==> config.mk <==
export PLATFORM = ihp-sg13g2
export DESIGN_NAME = program_memory
export DESIGN_NICKNAME = d
export VERILOG_FILES = /design/src/rtl/program_memory.sv
export SDC_FILE = /design/constraint.sdc
export NUM_CORES = 2
export LEC_CHECK = 0
export ABC_CLOCK_PERIOD_IN_PS = 3400
export BUFFER_PORTS_ARGS = -buffer_cell sg13g2_buf_2
export CAP_MARGIN = 10
export CORE_ASPECT_RATIO = 0.9
export CORE_UTILIZATION = 30
export DETAILED_ROUTE_END_ITERATION = 6
export GPL_TIMING_DRIVEN = 0
export SLEW_MARGIN = 10
export SYNTH_ARGS = -nofsm -noshare
export SYNTH_HDL_FRONTEND = slang
export SYNTH_SLANG_ARGS = --single-unit
==> constraint.sdc <==
create_clock -name clk -period 3.4 [get_ports clk]
set_input_delay 0.34 -clock clk [delete_from_list [all_inputs] [get_ports clk]]
set_output_delay 0.34 -clock clk [all_outputs]
set_load 0.01 [all_outputs]
==> src/rtl/program_memory.sv <==
// program_memory: instruction store with a streaming loader port and a
// one-cycle registered fetch port. The loader walks its own write address
// (base + count, wrapping modulo DEPTH), handshakes each word and keeps a
// running checksum. Fetches are dropped while a load session is active.
module program_memory #(
  parameter int DATA_W = 8,
  parameter int ADDR_W = 8
) (
  input  logic              clk,
  input  logic              reset,
  input  logic              load_start,
  input  logic [ADDR_W-1:0] load_base,
  input  logic [ADDR_W:0]   load_len,
  input  logic              load_valid,
  input  logic [DATA_W-1:0] load_data,
  output logic              load_ready,
  output logic              load_busy,
  output logic              load_done,
  output logic              load_err,
  output logic [DATA_W-1:0] load_csum,
  input  logic              fetch_en,
  input  logic [ADDR_W-1:0] fetch_addr,
  output logic [DATA_W-1:0] fetch_data,
  output logic              fetch_valid
);

  localparam int              DEPTH   = 2 ** ADDR_W;
  localparam logic [ADDR_W:0] LEN_MAX = (ADDR_W + 1)'(DEPTH);
  localparam logic [ADDR_W:0] ONE     = (ADDR_W + 1)'(1);

  typedef enum logic [1:0] {
    S_IDLE = 2'd0,
    S_LOAD = 2'd1,
    S_DONE = 2'd2
  } state_t;

  state_t            r_state;
  logic [ADDR_W-1:0] r_base;
  logic [ADDR_W:0]   r_len;
  logic [ADDR_W:0]   r_count;
  logic [DATA_W-1:0] r_csum;
  logic              r_load_ready;
  logic              r_load_busy;
  logic              r_load_done;
  logic              r_load_err;
  logic [DATA_W-1:0] r_fetch_data;
  logic              r_fetch_valid;
  logic [DATA_W-1:0] r_mem [DEPTH];

  logic              w_accept;
  logic              w_last;
  logic [ADDR_W-1:0] w_waddr;
  logic [DATA_W-1:0] w_csum_next;

  // A word moves only in LOAD; the write address wraps naturally at ADDR_W bits.
  assign w_accept    = (r_state == S_LOAD) && load_valid;
  assign w_last      = (r_count == (r_len - ONE));
  assign w_waddr     = r_base + r_count[ADDR_W-1:0];
  assign w_csum_next = r_csum + load_data;

  // Session window captured with an accepted-or-not start; no reset needed,
  // the values are only consulted after the FSM has left IDLE.
  always_ff @(posedge clk) begin
    if ((r_state == S_IDLE) && load_start) begin
      r_base <= load_base;
      r_len  <= load_len;
    end
  end

  // Loader FSM: IDLE -> LOAD -> DONE -> IDLE, with all handshake flags registered.
  always_ff @(posedge clk or posedge reset) begin
    if (reset) begin
      r_state      <= S_IDLE;
      r_count      <= '0;
      r_csum       <= '0;
      r_load_ready <= 1'b0;
      r_load_busy  <= 1'b0;
      r_load_done  <= 1'b0;
      r_load_err   <= 1'b0;
    end else begin
      r_load_done <= 1'b0;
      r_load_err  <= 1'b0;
      case (r_state)
        S_IDLE: begin
          if (load_start) begin
            if (load_len > LEN_MAX) begin
              // Rejected request: checksum of the previous session survives.
              r_load_err <= 1'b1;
            end else if (load_len == '0) begin
              // Empty session: nothing written, but it still completes.
              r_count     <= '0;
              r_csum      <= '0;
              r_load_done <= 1'b1;
              r_state     <= S_DONE;
            end else begin
              r_count      <= '0;
              r_csum       <= '0;
              r_load_ready <= 1'b1;
              r_load_busy  <= 1'b1;
              r_state      <= S_LOAD;
            end
          end
        end
        S_LOAD: begin
          if (w_accept) begin
            r_count <= r_count + ONE;
            r_csum  <= w_csum_next;
            if (w_last) begin
              r_load_ready <= 1'b0;
              r_load_busy  <= 1'b0;
              r_load_done  <= 1'b1;
              r_state      <= S_DONE;
            end
          end
        end
        S_DONE: begin
          r_state <= S_IDLE;
        end
        default: begin
          r_state      <= S_IDLE;
          r_load_ready <= 1'b0;
          r_load_busy  <= 1'b0;
        end
      endcase
    end
  end

  // Storage array write; contents deliberately survive reset.
  always_ff @(posedge clk) begin
    if (w_accept) begin
      r_mem[w_waddr] <= load_data;
    end
  end

  // Fetch port: one-cycle read, dropped while a session is loading; data holds otherwise.
  always_ff @(posedge clk or posedge reset) begin
    if (reset) begin
      r_fetch_data  <= '0;
      r_fetch_valid <= 1'b0;
    end else if (fetch_en && !r_load_busy) begin
      r_fetch_data  <= r_mem[fetch_addr];
      r_fetch_valid <= 1'b1;
    end else begin
      r_fetch_valid <= 1'b0;
    end
  end

  assign load_ready  = r_load_ready;
  assign load_busy   = r_load_busy;
  assign load_done   = r_load_done;
  assign load_err    = r_load_err;
  assign load_csum   = r_csum;
  assign fetch_data  = r_fetch_data;
  assign fetch_valid = r_fetch_valid;

endmodule

After elaboration in Yosys (flattened, before gate mapping)
Memory sizes are Yosys's and may differ from the RTL's. A register that Yosys moved wholly into a read port is not among the register bits.
Index checks and enable logic that the tools add are counted.
Operators by class
  bitwise logic cells: 1
  equal/unequal tests: 8
  reduce and logical (&&, ||, !) cells: 10
  add/sub/neg operators: 4
  magnitude comparators: 1
  muxes and demuxes: 32
Operators by type and width (count)
  2-to-1 mux 9 bit: 3
  2-to-1 mux 8 bit: 3
  case mux 9 bit (2 select lines): 1
  adder 8 bit: 2
  2-to-1 mux 1 bit: 16
  case mux 8 bit (2 select lines): 1
  2-to-1 mux 2 bit: 5
  inequality test 2 bit (second input constant): 5
  adder 9 x 1 -> 9 bit (second input constant): 1
  == test 9 bit: 1
  > comparator 9 bit (second input constant): 1
  logical NOT 9 bit: 1
  subtractor 9 x 1 -> 9 bit (second input constant): 1
  AND reduction 4 bit: 2
  AND reduction 6 bit: 1
  case mux 2 bit (2 select lines): 1
  logical AND 1 bit: 3
  case mux 1 bit (3 select lines): 1
  == test 2 x 1 -> 1 bit (second input constant): 1
  == test 2 bit (second input constant): 1
  logical NOT 2 bit: 1
  case mux 1 bit (2 select lines): 1
  nonzero test 2 bit: 1
  logical NOT 1 bit: 1
  NOT 1 bit: 1
Storage, ports and cells
  output and inout port bits: 21
  memory bits (writable): 2048
  word-level logic and storage cells: 66
  input port bits: 38
  bits in registers: 40
  memories: 1
Memories
  r_mem: depth 256, bits a word 8, read ports 1, clocked after memory_dff 1, wr ports 1, RTL line 48  | logic [DATA_W-1:0] r_mem [DEPTH];

Longest topological paths before layout
  depth after elaboration: 5
  depth in mapped cells: 16

Worst setup path after synthesis
No wires, ideal clock.
  kind: in2reg
  start point: in fetch_addr[2]
  end point: reg r_fetch_data[7] (netlist: fetch_data[7]) (read register of r_mem)
  data arrival time: 1.777 ns
  path slack: 1.495 ns
  cell stages on the path: 10
  required time: 3.273 ns
  cell sequence: buf_2 -> buf_4 -> buf_2 -> buf_2 -> buf_2 -> mux4_1 -> mux4_1 -> mux2_1 -> o21ai_1 -> nand3b_1
RTL lines
  start: declaration: RTL line 22  | input logic [ADDR_W-1:0] fetch_addr,
  end: declaration: RTL line 46  | logic [DATA_W-1:0] r_fetch_data;

==> metrics.md <==
| Metric | Value |
|---|---|
| Data arrival, critical path | `3.97 ns` |
| Endpoint class of the critical path | `flip-flop` |
| Via count | `69800` |
| Drt via density | `7.11` |
| Hold slack | `0.245 ns` |
| Setup WS pre-CTS | `-2.46 ns` |
| Post-DRT Antenna Nets | `0` |
| Max-slew violations | `0` |
| Mux cell area share after synthesis | `0.319` |
| Register area share after synthesis | `0.555` |
| Slew at the pin with the worst max-slew slack | `1.25 ns` |
| R2R Setup Slk | `0.22 ns` |
| Site Rows | `196` |
| Commonest non-fill, non-tap cell in the layout | `mux2_1` |
| Switching share of power | `0.208` |
| Boundary Pins | `59` |
| CP max FO | `8` |
| Synth unique cells | `38` |
| Core area | `613000 um2` |
| Final core utilization | `0.361` |
| Final Skew | `0.0198 ns` |
| Initial core utilization | `0.302` |
| P&R area growth vs syn | `19.6%` |
| Worst R2R Path Depth | `15` |
| Post-DP HPWL | `505 mm` |
| Post-synthesis simple-gate area fraction | `0.0445` |
| Max Cap Viol | `0` |
| Die Width | `863 um` |
| Global route overflow | `0` |
| Number of port buffers | `42` |
| Crit Path Class | `in2reg` |
| Fmax | `0.271 GHz` |
| Die area | `673000 um2` |
| Final worst slack | `-0.288 ns` |
| Tap cells | `0` |
| Top cell type's share of synthesized area | `0.555` |
| Main combinational cell family by area after synthesis | `multiplexers` |
| H-Tree Depth | `6` |
| Initial drt markers | `7144` |
| Final net count | `9835` |
| Largest net degree at the start of global routing | `17` |
| Combinational share of power | `0.172` |
| Clock Path Buffers | `4` |
| Failing checks | `max-fanout violations, negative setup slack` |
| Final Setup Violations | `8` |
| Final Cycle Share | `1.08` |
| Placed cells | `9436` |
| Initial antenna violation count | `15` |
| Vias in the first global route | `69000` |
| Power per cell area | `395 nW/um2` |
| Post-synth design cell area | `185000 um2` |
| Fin crit period | `3.69 ns` |
| Clk sink count | `2096` |
| Worst min-delay path startpoint | `load_valid` |
| Type of origin of the critical path | `input port` |
| Gpl congestion | `0.606` |
| Clock Power Share | `0.270` |
| Largest cells by area after synthesis | `dfrbpq_1, mux2_1, mux4_1` |
| Reg clk slew, reported paths | `0.03 ns` |
| Final hold viol count | `0` |
| Die Y | `780 um` |
| Post-synthesis xor/xnor area fraction | `0.00243` |
| Wirelength, routed | `645 mm` |
| Hold endpoint | `r_state[0]` |
| Avg WL per Cell | `65.7 um` |
| Final non-filler cell total | `9820` |
| Flops & latches, synth | `2096` |
| Synth area leader | `dfrbpq_1` |
| GRT Util Overall | `0.119` |
| Reg2reg end | `r_mem[78][4]` |
| Fraction of layout cells with a size suffix above 1 | `0.135` |
| Slew HR | `0.500` |
| CTS Root Cell | `buf_16` |
| First-pass GRT wire length | `820 mm` |
| Reg power frac | `0.558` |
| First-pass DRT Iterations | `5` |
| Hold depth | `4` |
| Number of CTS-inserted buffers | `343` |
| FF-to-FF Start | `r_count[0]` |
| Max VDD drop | `9.39 mV` |
| RSZ-0062 raised after global routing | `false` |
| Later-pin clock latency in the skew report | `0.47 ns` |
| Max-fanout violation count | `2` |
| Most frequent cells in the layout | `mux2_1, dfrbpq_1, tiehi, buf_1, mux4_1` |
| Leak | `26100 nW` |
| P_sw | `18.2 mW` |
| HP Class | `in2reg` |
| YS warnings | `1` |
| Drt drc | `0` |
| CP Data Required Time | `3.68 ns` |
| CTS tree | `built` |
| Compound-Gate Fraction of Synth Area | `0.0193` |
| Internal power | `69.1 mW` |
| Gate count of the mapped netlist | `6868` |
| Synthesized area per cell | `27.0 um2` |
| Outcome | `complete, but fails checks` |
[power groups by stage]
stage                     sequential, mW  combinational [mW]  clock, mW
final                               48.7                15.0       23.6
after global routing                49.1                15.7       24.2
after CTS                           48.6                14.7       23.3
after detailed placement            48.9                14.5          0
after global placement              48.3                13.8          0
after floorplan                     47.5                10.5          0
[per-layer routing]
layer	part of all wire	track usage	up-vias	wire length [um]
Metal5	0.042	0.0158	-	26800
Metal1	-	-	31000	-
Metal3	0.46	0.204	3896	298000
Metal4	0.083	0.0200	554	53400
Metal2	0.41	0.237	34400	266000
[cells by family (layout without fill, tap and decap cells)]
kind of cell / count (synthesis) / count (layout)
AO/OA/AOI/OAI: 346 / 346
XOR/XNOR: 31 / 31
buffers and inverters: 844 / 1725
other: 1 / 2072
AND/OR/NAND/NOR: 869 / 869
multiplexers: 2681 / 2681
flip-flops: 2096 / 2096
[final cells by class]
type	count	area, um2
fill	36500	392000
sequential	2096	103000
multi-input combinational	3927	71300
clock buffer	361	16400
tie	2065	15000
buffer	815	11100
timing repair buffer	520	4720
inverter	29	160
antenna	7	38.1
[cell usage after synthesis]
master / n
and2_1: 39
or2_1: 16
xnor2_1: 16
inv_1: 29
buf_8: 243
nand2_2: 228
nand3_1: 52
nor3_1: 45
nand3b_1: 3
and2_2: 1
tiehi: 1
a21oi_1: 68
nand2b_1: 94
nand2_1: 148
buf_16: 8
a21o_1: 19
o21ai_1: 163
xor2_1: 15
nand4_1: 15
nor2_1: 108
buf_1: 338
nor2_2: 49
nor3_2: 17
nor4_2: 2
dfrbpq_1: 2096
and3_1: 3
mux2_1: 2163
buf_2: 145
nor2b_1: 13
and4_1: 5
nor4_1: 23
mux4_1: 518
a22oi_1: 43
a221oi_1: 51
a21o_2: 2
or4_1: 7
or3_1: 1
buf_4: 81
[worst max-delay path by stage]
stage / from / endpoint / slack, ns / cells past startpoint
detailed placement: fetch_addr[1] / fetch_data[7] / -2.46 / 15
global placement: fetch_addr[2] / fetch_data[5] / -0.74 / 10
finish: fetch_addr[4] / fetch_data[1] / -0.29 / 11
global route: fetch_addr[1] / fetch_data[4] / 0.006 / 13
CTS: fetch_addr[1] / fetch_data[7] / -0.004 / 13
floorplan: fetch_addr[2] / fetch_data[7] / 1.50 / 10
[registers in the layout, summed over array words and instances (netlist names)]
name	cells
r_len	9
load_done	1
load_busy	1
r_count	9
fetch_valid	1
r_base	8
fetch_data	8
load_csum	8
load_err	1
r_mem	2048
r_state	2
[worst max-delay path, stage by stage]
cell and delay, ns:
buf_2 0.16, buf_1 0.43, buf_2 0.28, buf_2 0.37, buf_1 0.36, buf_2 0.43
buf_1 0.32, buf_1 0.51, o21ai_1 0.40, nand3_1 0.15, nand4_1 0.20
[through the flow]
stage	setup TNS [ns]	cell area (um2)	power, mW
CTS	-0.00376	221000	86.5
detailed placement	-17.08	204000	63.4
finish	-1.50	221000	87.3
floorplan	0	200000	58.1
global route	0	221000	89.0
global placement	-3.44	200000	62.1
[repair_timing]
item | CTS | global route
hold endpoints to repair | 19 | 0
gates resized for setup | 159 | 25
pin swaps | 3 | 3
setup endpoints to repair | 8 | 13
hold buffers | 18 | 0
setup buffers | 0 | 0
Note: power is estimated with default switching activity, not from simulation.
